==> src/rtl/shift_pkg.sv <==
// rtl/shift_pkg.sv - FSM state encoding and fill-mode constants for the right-shift unit.
package shift_pkg;

  typedef enum logic [1:0] {
    IDLE  = 2'b00,
    SHIFT = 2'b01,
    DONE  = 2'b10
  } state_e;

  localparam logic SRL = 1'b0;
  localparam logic SRA = 1'b1;

endpackage

==> src/rtl/shift_right_step.sv <==
// rtl/shift_right_step.sv - combinational single step: shift right by 1 or 4, filling with fill_i.
module shift_right_step #(
  parameter int width = 31
) (
  input  logic [width:0] data_i,
  input  logic           step4_i,
  input  logic           fill_i,
  output logic [width:0] data_o
);

  always_comb begin
    data_o = {fill_i, data_i[width:1]};
    if (step4_i) begin
      data_o = {{4{fill_i}}, data_i[width:4]};
    end
  end

endmodule

==> src/rtl/shift_right_unit.sv <==
// rtl/shift_right_unit.sv - multi-cycle SRL/SRA unit; define SHIFT_RIGHT_FAST_EN for 4-bit steps.
module shift_right_unit
  import shift_pkg::*;
#(
  parameter int width = 31
) (
  input  logic           clk,
  input  logic           rst,
  input  logic           start,
  input  logic [width:0] in,
  input  logic [4:0]     shamt,
  input  logic           arith,
  output logic [width:0] result,
  output logic           busy,
  output logic           done
);

`ifdef SHIFT_RIGHT_FAST_EN
  localparam bit FastEn = 1'b1;
`else
  localparam bit FastEn = 1'b0;
`endif

  state_e         state_q, state_d;
  logic [width:0] work_q, work_d;
  logic [width:0] result_q, result_d;
  logic [4:0]     rem_q, rem_d;
  logic           fill_q, fill_d;

  logic           step4;
  logic [4:0]     step_amt;
  logic [4:0]     rem_next;
  logic [width:0] step_out;

  assign step4    = FastEn && (rem_q >= 5'd4);
  assign step_amt = step4 ? 5'd4 : 5'd1;
  assign rem_next = rem_q - step_amt;

  shift_right_step #(.width(width)) u_step (
    .data_i  (work_q),
    .step4_i (step4),
    .fill_i  (fill_q),
    .data_o  (step_out)
  );

  always_comb begin
    state_d  = state_q;
    work_d   = work_q;
    result_d = result_q;
    rem_d    = rem_q;
    fill_d   = fill_q;
    case (state_q)
      IDLE: begin
        if (start) begin
          work_d  = in;
          rem_d   = shamt;
          fill_d  = (arith == SRA) ? in[width] : 1'b0;
          state_d = (shamt == 5'd0) ? DONE : SHIFT;
        end
      end
      SHIFT: begin
        work_d = step_out;
        rem_d  = rem_next;
        if (rem_next == 5'd0) begin
          state_d = DONE;
        end
      end
      DONE: begin
        result_d = work_q;
        state_d  = IDLE;
      end
      default: state_d = IDLE;
    endcase
  end

  always_ff @(posedge clk) begin
    if (rst) begin
      state_q  <= IDLE;
      work_q   <= '0;
      result_q <= '0;
      rem_q    <= '0;
      fill_q   <= 1'b0;
    end else begin
      state_q  <= state_d;
      work_q   <= work_d;
      result_q <= result_d;
      rem_q    <= rem_d;
      fill_q   <= fill_d;
    end
  end

  // The finished value is visible during the done pulse, then held in result_q.
  assign result = (state_q == DONE) ? work_q : result_q;
  assign busy   = (state_q == SHIFT);
  assign done   = (state_q == DONE);

endmodule

==> config.mk <==
export PLATFORM = ihp-sg13g2
export DESIGN_NAME = shift_right_unit
export DESIGN_NICKNAME = d
export VERILOG_FILES = /design/src/rtl/shift_pkg.sv /design/src/rtl/shift_right_step.sv /design/src/rtl/shift_right_unit.sv
export SDC_FILE = /design/constraint.sdc
export NUM_CORES = 1
export LEC_CHECK = 0
export BUFFER_PORTS_ARGS = -buffer_cell sg13g2_buf_4
export CAP_MARGIN = 20
export CORE_MARGIN = 25
export CORE_UTILIZATION = 56
export DETAILED_ROUTE_END_ITERATION = 6
export PLACE_DENSITY = 0.89
export SLEW_MARGIN = 20
export SYNTH_ARGS = -nofsm -noshare
export SYNTH_HDL_FRONTEND = slang
export SYNTH_SLANG_ARGS = --single-unit
==> constraint.sdc <==
create_clock -name clk -period 0.94 [get_ports clk]
set_input_delay 0.047 -clock clk [delete_from_list [all_inputs] [get_ports clk]]
set_output_delay 0.047 -clock clk [all_outputs]
set_load 0.05 [all_outputs]
==> summary.txt, run 1 <==
Synthesis
  • YS warnings: 1
  • Synth top area cells: dfrbpq_1, mux2_1, nor2_1, nor3_2, and2_1
  • Post-synthesis cell count: 348
  • Synth area leader: dfrbpq_1
  • Register area share after synthesis: between 50 and 60%
  • Commonest register cell after synthesis: dfrbpq_1
  • Top-count cell post-synth: nor2_1
  • Cell area after synthesis: 6860 um2
  • Commonest cells post-synth: nor2_1, dfrbpq_1, mux2_1
  • Share of the synthesized area in the top cell type: 51.4%
  • Yosys cell types: 30
  • Post-Syn Area per Cell: roughly 20 um2
  • FF+latch count, synth: 72

Clock tree
  • Skew-Pair Late Insertion Delay: 0.34 ns
  • Reg clk slew, reported paths: about 0.03 ns
  • Root Buffer: buf_4
  • H-tree Lvls: 4
  • Deepest clock path buffer count: 2
  • TritonCTS buffer count: 17
  • CTS tree: built
  • CTS Sinks: 72

Worst setup path
  • WP buf/inv: 4
  • CP Capture Type: primary output
  • Flop-to-flop setup slack: -0.13 ns
  • Delay of the slowest critical-path stage: about 0.20 ns
  • WP data arrival: around 1.1 ns
  • Critical Path Source Type: flop
  • Cell mode on critical path: buf_8
  • Worst Path Max Fanout: 8
  • CP Cell Sequence: inv_4, nand2_2, buf_8, buf_1, mux2_2, buf_8
  • CP max-delay cell: dfrbpq_2
  • Crit path kind: flop to primary output
  • Cell family contributing the most delay on the critical path: buffers and inverters
  • Critical Path RT: 0.89 ns

Routing
  • Wire length on Metal2: roughly 11000 um
  • Router iterations before antenna repair: 5
  • Metal4 Wirelength: about 1700 um
  • DR WL Metal3: 7330 um
  • Remaining DRCs: 0
  • DRT iter0 DRCs: 432
  • Vias per inst: between 6 and 7
  • WL per Instance: 33.0 um
  • Antenna Nets Post-Route: 0
  • WL final: 20400 um
  • Via count: 3750

STA
  • FMAX: 854 MHz
  • Max-fanout violation count: 1
  • Max Clock Skew: 0.00541 ns
  • Final worst path period need: 1.17 ns
  • Final Setup Violations: 86
  • Final Hold Fails: 0
  • Final worst slack: -0.231 ns
  • Hold WS: 0.0142 ns
  • Final count of pins violating max slew: 0
  • Slew Limit Headroom: 88.9%
  • RSZ-0062 raised after global routing: yes
  • Slew @ Worst Pin: ~0.28 ns
  • Period utilisation layout: 125%
  • Final setup TNS: -10.29 ns

GRT
  • First-pass GRT wire length: about 23000 um
  • Tot GR Track Use: around 8.0%
  • Vias in the first global route: 3282
  • Largest net degree at the start of global routing: 17
  • Total congestion overflow: 0
  • Initial antenna violation count: 0

Placement
  • Post-DP HPWL: 10300 um
  • IO Port Bufs: 74
  • GPL Wtd Cong: 0.503
  • Dpl ws: -0.00168 ns

Run status
  • Outcome: finished with violations
  • Failing checks: max-fanout violations, negative setup slack

Power and ir drop
  • Design Power: 0.00839 W
  • Pwr per Cell Area: 751 nW/um2
  • Static leakage: about 190 nW
  • VDD IR max: 13.5 mV

Cells and area
  • # nets final: 647
  • Area growth syn-to-layout: 62.9%
  • Fillcell total: 164
  • Ant. Diodes: 0
  • Layout cell share with drive strength beyond 1: 40.7%

Hold path
  • Min-delay worst type: input port to flop

Floorplan
  • Num rows: 28
  • Die ar.: 25800 um2
  • Num tapcells: 0
  • Boundary pin count: 75
  • Die W: 161 um
  • Core area: 11600 um2
  • Starting density of the core: 59.0%
  • Die height: 161 um

Job
  • Max Cap Violations: 0
## stage by stage
| step | std cells | cell area, um2 | utilization [%] |
|---|---|---|---|
| after floorplan | 419 | 7430 | - |
| after global placement | 512 | 8740 | 75.1 |
| after detailed placement | 512 | 8740 | 75.1 |
| after CTS | 580 | 9940 | 85.4 |
| after global routing | 619 | 11200 | 96.0 |
| final | 619 | 11200 | 96.0 |
## cell families (layout without fill, tap and decap cells)
kind of cell    Yosys count  in the layout  share of synthesized area [%]
compound gates           16             16                           2.30
flops                    72             72                           51.4
simple gates            167            167                           23.7
buf+inv                  28            228                           5.58
mux                      64             64                           16.9
other cells               1             72                          0.106
## what timing repair did
action / CTS / global route
gates resized for setup: 42 / 107
pin swaps: 1 / 27
hold endpoints to repair: 8 / 23
hold buffers: 7 / 23
endpoints found under the setup margin: 38 / 98
setup buffers: 29 / 31
## state kept, by name (all words and copies together) (netlist names)
register and flops:
rem_q 5, state_q 2, fill_q 1, result_q 32, work_q 32
## power breakdown
group / switching (W) / internal [W]
Sequential: 0.000119 / 0.00438
Clock: 0.000987 / 0.00139
Combinational: 0.000670 / 0.000840
## area by class of cell
class                      instances  area, um2  share of cell area (%)
sequential                        72       3530                    31.6
inverter                           5       47.2                   0.422
multi-input combinational        247       3170                    28.3
clock buffer                      24        443                    3.96
tie                               72        523                    4.68
timing repair buffer             191       3420                    30.6
clock inverter                     8       43.5                   0.390
## worst min-delay path, stage by stage
cell	delay [ns]
buf_4	0.06
mux2_1	0.12
nor2_2	0.06
nor3_2	0.03
## path summary, 6_finish.rpt
| check | from | to | depth (start not counted) |
|---|---|---|---|
| worst max register to register | state_q[0] | work_q[5] | 8 |
| worst min register to register | fill_q | fill_q | 2 |
| worst min-delay path | in[18] | work_q[18] | 4 |
| worst max-delay path | state_q[0] | result[27] | 6 |
## placed cells by master (no fill, tap or decap), types with 30 or more instances in the layout
master | synthesis | routed
tiehi | 1 | 72
buf_8 | 9 | 72
buf_4 | 4 | 41
mux2_1 | 64 | 33
nor3_2 | 31 | 33
mux2_2 | 0 | 31
nor2_2 | 2 | 36
and2_1 | 33 | 33
dfrbpq_1 | 72 | 71
nor2_1 | 76 | 42
dlygate4sd3_1 | 0 | 30
buf_1 | 6 | 44
## per-layer routing
metal	track usage [%]	part of all wire (%)
Metal3	11.6	36
Metal2	21.6	56
Metal5	0	0.039
Metal4	0	8.4
Note: power is estimated with default switching activity, not from simulation.
==> run 2: changes to the inputs <==
--- a/config.mk
+++ b/config.mk
@@ -11,6 +11,7 @@
 export CORE_UTILIZATION = 56
 export DETAILED_ROUTE_END_ITERATION = 6
 export PLACE_DENSITY = 0.89
+export SETUP_SLACK_MARGIN = 0.3
 export SLEW_MARGIN = 20
 export SYNTH_ARGS = -nofsm -noshare
 export SYNTH_HDL_FRONTEND = slang
==> constraint.sdc (replaced) <==
create_clock -name clk -period 0.94 [get_ports clk]
set_input_delay 0.188 -clock clk [delete_from_list [all_inputs] [get_ports clk]]
set_output_delay 0.188 -clock clk [all_outputs]
set_load 0.05 [all_outputs]
==> run 2 against run 1 <==
Net effect: the run still ends with max-fanout violations, negative setup slack unresolved; critical path type unchanged; global-route usage is 1.4 points higher; first-iteration DRC count is 16% higher; non-clock buffer count is 7 lower; clock power hardly changed; worst hold slack better by 0.037 ns; critical path depth stayed put; fmax is 12% lower.
==> summary.txt, run 2 (same netlist as run 1, synthesis figures left out) <==
Floorplan
  • Boundary pin count: 75 (unchanged)
  • Die ar.: 25800 um2 (unchanged)
  • Die height: 161 um (unchanged)
  • Core area: 11600 um2 (unchanged)
  • Num tapcells: 0 (unchanged)
  • Num rows: 28 (unchanged)
  • Starting density of the core: 59.0% (unchanged)
  • Die W: 161 um (unchanged)

Worst setup path
  • WP buf/inv: 4 (unchanged)
  • Critical Path Source Type: flop (unchanged)
  • Critical Path RT: 0.75 ns (was 0.89 ns)
  • Cell mode on critical path: buf_8 (unchanged)
  • Delay of the slowest critical-path stage: 0.21 ns (was 0.20 ns)
  • CP Cell Sequence: inv_4, nand2_2, buf_8, buf_1, mux2_2, buf_8 (unchanged)
  • WP data arrival: 1.14 ns (was 1.12 ns)
  • Worst Path Max Fanout: 5 (was 8)
  • Crit path kind: flop to primary output (unchanged)
  • CP max-delay cell: dfrbpq_2 (unchanged)
  • CP Capture Type: primary output (unchanged)
  • Cell family contributing the most delay on the critical path: buffers and inverters (unchanged)

Routing
  • Wire length on Metal2: 11800 um (was 11400 um)
  • DR WL Metal3: 8090 um (was 7330 um)
  • Vias per inst: 6.58 (was 6.06)
  • WL per Instance: 37.8 um (was 33.0 um)
  • Router iterations before antenna repair: 5 (unchanged)
  • WL final: 23100 um (was 20400 um)
  • Metal4 Wirelength: 3220 um (was 1720 um)
  • Via count: 4028 (was 3750)
  • DRT iter0 DRCs: 499 (was 432)
  • Remaining DRCs: 0 (unchanged)
  • Antenna Nets Post-Route: 0 (unchanged)

STA
  • RSZ-0062 raised after global routing: yes (unchanged)
  • Final worst path period need: 1.32 ns (was 1.17 ns)
  • Final worst slack: -0.384 ns (was -0.231 ns)
  • Max Clock Skew: 0.00853 ns (was 0.00541 ns)
  • Slew Limit Headroom: 92.4% (was 88.9%)
  • Final Setup Violations: 94 (was 86)
  • Final count of pins violating max slew: 0 (unchanged)
  • FMAX: 755 MHz (was 854 MHz)
  • Final Hold Fails: 0 (unchanged)
  • Slew @ Worst Pin: 0.192 ns (was 0.277 ns)
  • Max-fanout violation count: 1 (unchanged)
  • Period utilisation layout: 141% (was 125%)

GRT
  • First-pass GRT wire length: 26800 um (was 23200 um)
  • Initial antenna violation count: 0 (unchanged)
  • Tot GR Track Use: 9.41% (was 8.02%)
  • Total congestion overflow: 0 (unchanged)
  • Largest net degree at the start of global routing: 17 (unchanged)
  • Vias in the first global route: 3535 (was 3282)

Power and ir drop
  • NetSw: 0.00185 W (was 0.00178 W)
  • Switching portion of total power: 22.2% (was 21.2%)
  • Static leakage: 197 nW (was 191 nW)
  • Seq pwr share: 54.2% (was 53.6%)
  • VDD IR max: 12.0 mV (was 13.5 mV)
  • Design Power: 0.00832 W (was 0.00839 W)
  • Pwr per Cell Area: 778 nW/um2 (was 751 nW/um2)
  • Clock share of power: 29.0% (was 28.4%)
  • P_int: 0.00647 W (was 0.00661 W)
  • Comb pwr share: 16.8% (was 18.0%)

Cells and area
  • Final std cells w/o fill: 612 (was 619)
  • Final instance area: 10700 um2 (was 11200 um2)
  • Leading cell type in the layout, fill and taps excluded: buf_8
  • Layout cell share with drive strength beyond 1: 42.2% (was 40.7%)
  • # nets final: 640 (was 647)
  • Largest registers: result_q: 32 flops, work_q: 32 flops, rem_q: 5 flops (unchanged)
  • Ant. Diodes: 0 (unchanged)
  • Commonest non-fill, non-tap cells in the layout: buf_8, tiehi, dfrbpq_1 (unchanged)
  • Area growth syn-to-layout: 55.8% (was 62.9%)
  • Fillcell total: 260 (was 164)

Placement
  • Post-DP HPWL: 10900 um (was 10300 um)
  • Placed Cells: 526 (was 512)
  • GPL Wtd Cong: 0.509 (was 0.503)
  • Post-DP Area: 9110 um2 (was 8740 um2)
  • IO Port Bufs: 74 (unchanged)
  • Dpl ws: -0.0640 ns (was -0.00168 ns)

Clock tree
  • CTS Sinks: 72 (unchanged)
  • Root Buffer: buf_4 (unchanged)
  • Reg clk slew, reported paths: 0.04 ns (was 0.03 ns)
  • CTS tree: built (unchanged)
  • TritonCTS buffer count: 17 (unchanged)
  • Skew-Pair Late Insertion Delay: 0.34 ns (about the same)
  • H-tree Lvls: 4 (unchanged)
  • Deepest clock path buffer count: 2 (unchanged)

Job
  • Max Cap Violations: 0 (unchanged)

Run status
  • Outcome: finished with violations (unchanged)
  • Failing checks: max-fanout violations, negative setup slack (unchanged)

Hold path
  • Min-delay worst type: input port to flop (unchanged)
run 2: changes by cell type in the layout (fill, tap and decap cells not counted), moves of 2 or more:
cell | before | now
buf_1 | 44 | 62
buf_16 | 14 | 4
buf_2 | 14 | 12
buf_4 | 41 | 48
buf_8 | 72 | 82
dlygate4sd3_1 | 30 | 0
run 2: cell type report:
cell class | count | area (um2) | area share [%]
sequential | 72 | 3530 | 33.0
multi-input combinational | 247 | 3170 | 29.7
timing repair buffer | 184 | 2930 | 27.4
tie | 72 | 523 | 4.89
clock buffer | 24 | 443 | 4.14
inverter | 5 | 47.2 | 0.441
clock inverter | 8 | 43.5 | 0.407
run 2: metal layers:
metal	global-route usage (%)	up-vias	share of wire (%)
Metal5	0	-	0.16
Metal4	0.400	6	14
Metal3	12.2	406	35
Metal2	26.9	1934	51
Metal1	-	1682	-
run 2: what timing repair did:
action | in CTS | in global routing
setup endpoints to repair | 106 | 106
hold buffers | 0 | 0
pin swaps | 8 | 6
resized for setup | 56 | 29
setup buffers | 23 | 31
run 2: worst min-delay path: cells and delay by family:
family	cells	cell delay, ns
simple gates	1	0.04
buf+inv	1	0.06
compound gates	1	0.07
run 2: path summary, 6_finish.rpt:
check / cells past startpoint / slack (ns) / end / from
hold reg to reg: 2 / 0.33 / fill_q / fill_q
hold / removal: 3 / 0.05 / fill_q / arith
setup / recovery: 6 / -0.38 / result[2] / state_q[0]
setup reg to reg: 11 / -0.31 / rem_q[4] / state_q[0]
run 2: stage by stage:
step	util (%)	TNS [ns]	hold slack (ns)
CTS	88.2	-14.85	0.0377
detailed placement	78.3	-0.957	0.304
global route	91.9	-26.76	0.0353
floorplan	-	0	0.273
global placement	78.3	-0.0763	0.280
finish	91.9	-21.77	0.0508
run 2: power groups by stage:
stage	combinational, W	sequential, W	clock (W)
5_1_grt	0.00147	0.00452	0.00254
3_3_place_gp	0.00102	0.00451	0
4_1_cts	0.00116	0.00448	0.00231
2_1_floorplan	0.000758	0.00449	0
3_5_place_dp	0.00106	0.00452	0
6_report	0.00140	0.00451	0.00241
==> run 3: changes to the inputs <==
--- a/config.mk
+++ b/config.mk
@@ -9,7 +9,9 @@
 export CAP_MARGIN = 20
 export CORE_MARGIN = 25
 export CORE_UTILIZATION = 56
+export CTS_BUF_LIST = sg13g2_buf_16
 export DETAILED_ROUTE_END_ITERATION = 6
+export HOLD_SLACK_MARGIN = 0.1
 export PLACE_DENSITY = 0.89
 export SETUP_SLACK_MARGIN = 0.3
 export SLEW_MARGIN = 20
==> run 3 against run 2 <==
Net effect: global-route usage rose by 1.5 points; clock skew rose by 0.0052 ns; critical path depth rose by 2; sequential power barely moved; largest power group unchanged; via count rose by 1.4%; the flow still finishes with violations (max-fanout violations, negative setup slack); final area rose by 4.5%; sequential share of layout area fell by 1.4 points.
==> summary.txt, run 3 (same netlist as run 1, synthesis figures left out) <==
Clock tree
  • Reg clk slew, reported paths: 0.03 ns (was 0.04 ns)
  • Skew-Pair Late Insertion Delay: 0.22 ns (was 0.34 ns)
  • CTS Sinks: 72 (unchanged)
  • TritonCTS buffer count: 17 (unchanged)
  • Deepest clock path buffer count: 2 (unchanged)
  • CTS tree: built (unchanged)
  • Root Buffer: buf_16 (was buf_4)
  • CTS Hold Buffers Added: 0 (unchanged)
  • H-tree Lvls: 4 (unchanged)

Placement
  • Placed Cells: 526 (unchanged)
  • GPL Wtd Cong: 0.509 (unchanged)
  • IO Port Bufs: 74 (unchanged)
  • Dpl ws: -0.0640 ns (unchanged)
  • Post-DP HPWL: 10900 um (unchanged)

GRT
  • Initial antenna violation count: 0 (unchanged)
  • Vias in the first global route: 3745 (was 3535)
  • Largest net degree at the start of global routing: 17 (unchanged)
  • Tot GR Track Use: 10.9% (was 9.41%)
  • First-pass GRT wire length: 30500 um (was 26800 um)
  • Total congestion overflow: 0 (unchanged)

Run status
  • Failing checks: max-fanout violations, negative setup slack (unchanged)
  • Outcome: finished with violations (unchanged)

Floorplan
  • Die height: 161 um (unchanged)
  • Boundary pin count: 75 (unchanged)
  • Num rows: 28 (unchanged)
  • Starting density of the core: 59.0% (unchanged)
  • Num tapcells: 0 (unchanged)
  • Die W: 161 um (unchanged)
  • Die ar.: 25800 um2 (unchanged)
  • Core area: 11600 um2 (unchanged)

STA
  • Final Hold Fails: 0 (unchanged)
  • Final Setup Violations: 96 (was 94)
  • Final count of pins violating max slew: 0 (unchanged)
  • Slew @ Worst Pin: 0.245 ns (was 0.192 ns)
  • FMAX: 808 MHz (was 755 MHz)
  • Max Clock Skew: 0.0137 ns (was 0.00853 ns)
  • Final worst slack: -0.298 ns (was -0.384 ns)
  • Slew Limit Headroom: 90.2% (was 92.4%)
  • Max-fanout violation count: 1 (unchanged)
  • Final worst path period need: 1.24 ns (was 1.32 ns)
  • Period utilisation layout: 132% (was 141%)
  • RSZ-0062 raised after global routing: yes (unchanged)

Worst setup path
  • Flop-to-flop setup slack: -0.30 ns (was -0.31 ns)
  • WP buf/inv: 4 (unchanged)
  • Cell mode on critical path: buf_8 (unchanged)
  • Crit path kind: flop to flop (was flop to primary output)
  • Worst Path Max Fanout: 8 (was 5)
  • CP Capture Type: flop (was primary output)
  • WP depth: 8 (was 6)
  • CP max-delay cell: a221oi_1 (was dfrbpq_2)
  • Reg-to-reg endpoint: rem_q[0] (was rem_q[4])
  • R2r startpoint: state_q[0] (unchanged)
  • CP Cell Sequence: buf_1, buf_8, buf_16, nor2_2, or2_2, buf_8, a21oi_2, a221oi_1 (was inv_4, nand2_2, buf_8, buf_1, mux2_2, buf_8)
  • Critical Path RT: 0.99 ns (was 0.75 ns)
  • Worst reg2reg path depth: 8 (was 11)
  • Cell family contributing the most delay on the critical path: buffers and inverters (unchanged)
  • Critical Path Source Type: flop (unchanged)
  • Delay of the slowest critical-path stage: 0.21 ns (about the same)
  • WP data arrival: 1.29 ns (was 1.14 ns)

Power and ir drop
  • Pwr per Cell Area: 889 nW/um2 (was 778 nW/um2)
  • Static leakage: 194 nW (was 197 nW)
  • P_int: 0.00776 W (was 0.00647 W)
  • Clock share of power: 39.7% (was 29.0%)
  • Comb pwr share: 14.6% (was 16.8%)
  • Design Power: 0.00993 W (was 0.00832 W)
  • VDD IR max: 17.4 mV (was 12.0 mV)
  • NetSw: 0.00216 W (was 0.00185 W)
  • Seq pwr share: 45.6% (was 54.2%)
  • Switching portion of total power: 21.8% (was 22.2%)

Cells and area
  • # nets final: 641 (was 640)
  • Largest registers: result_q: 32 flops, work_q: 32 flops, rem_q: 5 flops (unchanged)
  • Commonest non-fill, non-tap cells in the layout: tiehi, dfrbpq_1, buf_8 (was buf_8, tiehi, dfrbpq_1)
  • Ant. Diodes: 0 (unchanged)
  • Area growth syn-to-layout: 62.9% (was 55.8%)
  • Leading cell type in the layout, fill and taps excluded: tiehi (was buf_8)
  • Final std cells w/o fill: 613 (was 612)
  • Layout cell share with drive strength beyond 1: 44.7% (was 42.2%)

Routing
  • Router iterations before antenna repair: 5 (unchanged)
  • Vias per inst: 6.66 (was 6.58)
  • Antenna Nets Post-Route: 0 (unchanged)
  • Remaining DRCs: 0 (unchanged)
  • Via count: 4085 (was 4028)
  • DRT iter0 DRCs: 416 (was 499)
  • WL final: 25500 um (was 23100 um)
  • WL per Instance: 41.6 um (was 37.8 um)

Hold path
  • Min-delay worst type: input port to flop (unchanged)
  • Worst Hold Path EP: fill_q (unchanged)
  • HP Start: in[31] (was arith)
  • Hold path cells: 3 (unchanged)

Job
  • Max Cap Violations: 0 (unchanged)
-- run 3: changes by cell type in the layout (fill, tap and decap cells not counted), sizes merged --
cell and delta:
inv +7, buf -6
-- run 3: worst max-delay path by stage --
stage,from,slack [ns],end
2_1_floorplan,state_q[0],0.02,result_q[10]
3_3_place_gp,state_q[0],-0.01,work_q[4]
3_5_place_dp,state_q[0],-0.06,work_q[6]
4_1_cts,state_q[0],-0.21,result[4]
5_1_grt,state_q[0],-0.33,result[2]
6_report,state_q[0],-0.30,rem_q[0]
-- run 3: power by group through the flow --
stage / logic (W) / registers [W] / clock network [W]
finish: 0.00145 / 0.00453 / 0.00394
global route: 0.00152 / 0.00454 / 0.00406
CTS: 0.00120 / 0.00449 / 0.00380
detailed placement: 0.00106 / 0.00452 / 0
global placement: 0.00102 / 0.00451 / 0
floorplan: 0.000758 / 0.00449 / 0
-- run 3: worst reg2reg max path: cells and delay by family (launching register included) --
kind                   cells  stage delay (ns)
buffers and inverters      4             0.36
AND/OR/NAND/NOR            2             0.26
flip-flops                 1             0.20
AO/OA/AOI/OAI              2             0.25
-- run 3: repair_timing --
item / CTS / global route
setup buffers: 25 / 30
pin swaps: 10 / 6
setup endpoints to repair: 106 / 106
resized for setup: 64 / 39
-- run 3: per-layer routing --
metal | wire length, um | track usage (%) | up-vias
Metal1 | - | - | 1688
Metal2 | 12700 | 30.7 | 2057
Metal3 | 9080 | 13.6 | 333
Metal4 | 3690 | 1.50 | 7
Metal5 | 44 | 0 | -
-- run 3: stage by stage --
stage | util, % | hold WS, ns | TNS, ns | area (um2)
6_report | 96.0 | 0.191 | -18.15 | 11200
5_1_grt | 96.0 | 0.158 | -22.74 | 11200
4_1_cts | 92.2 | 0.158 | -9.15 | 10700
3_5_place_dp | 78.3 | 0.304 | -0.957 | 9110
3_3_place_gp | 78.3 | 0.280 | -0.0763 | 9110
2_1_floorplan | - | 0.273 | 0 | 7680
-- run 3: cell type report --
cell class,count,area (um2)
tie cells,72,523
clock inverters,15,81.6
inverters,5,50.8
flip-flops and latches,72,3530
fillers,159,463
clock buffers,17,771
multi-input cells,247,3200
repair buffers,185,3010
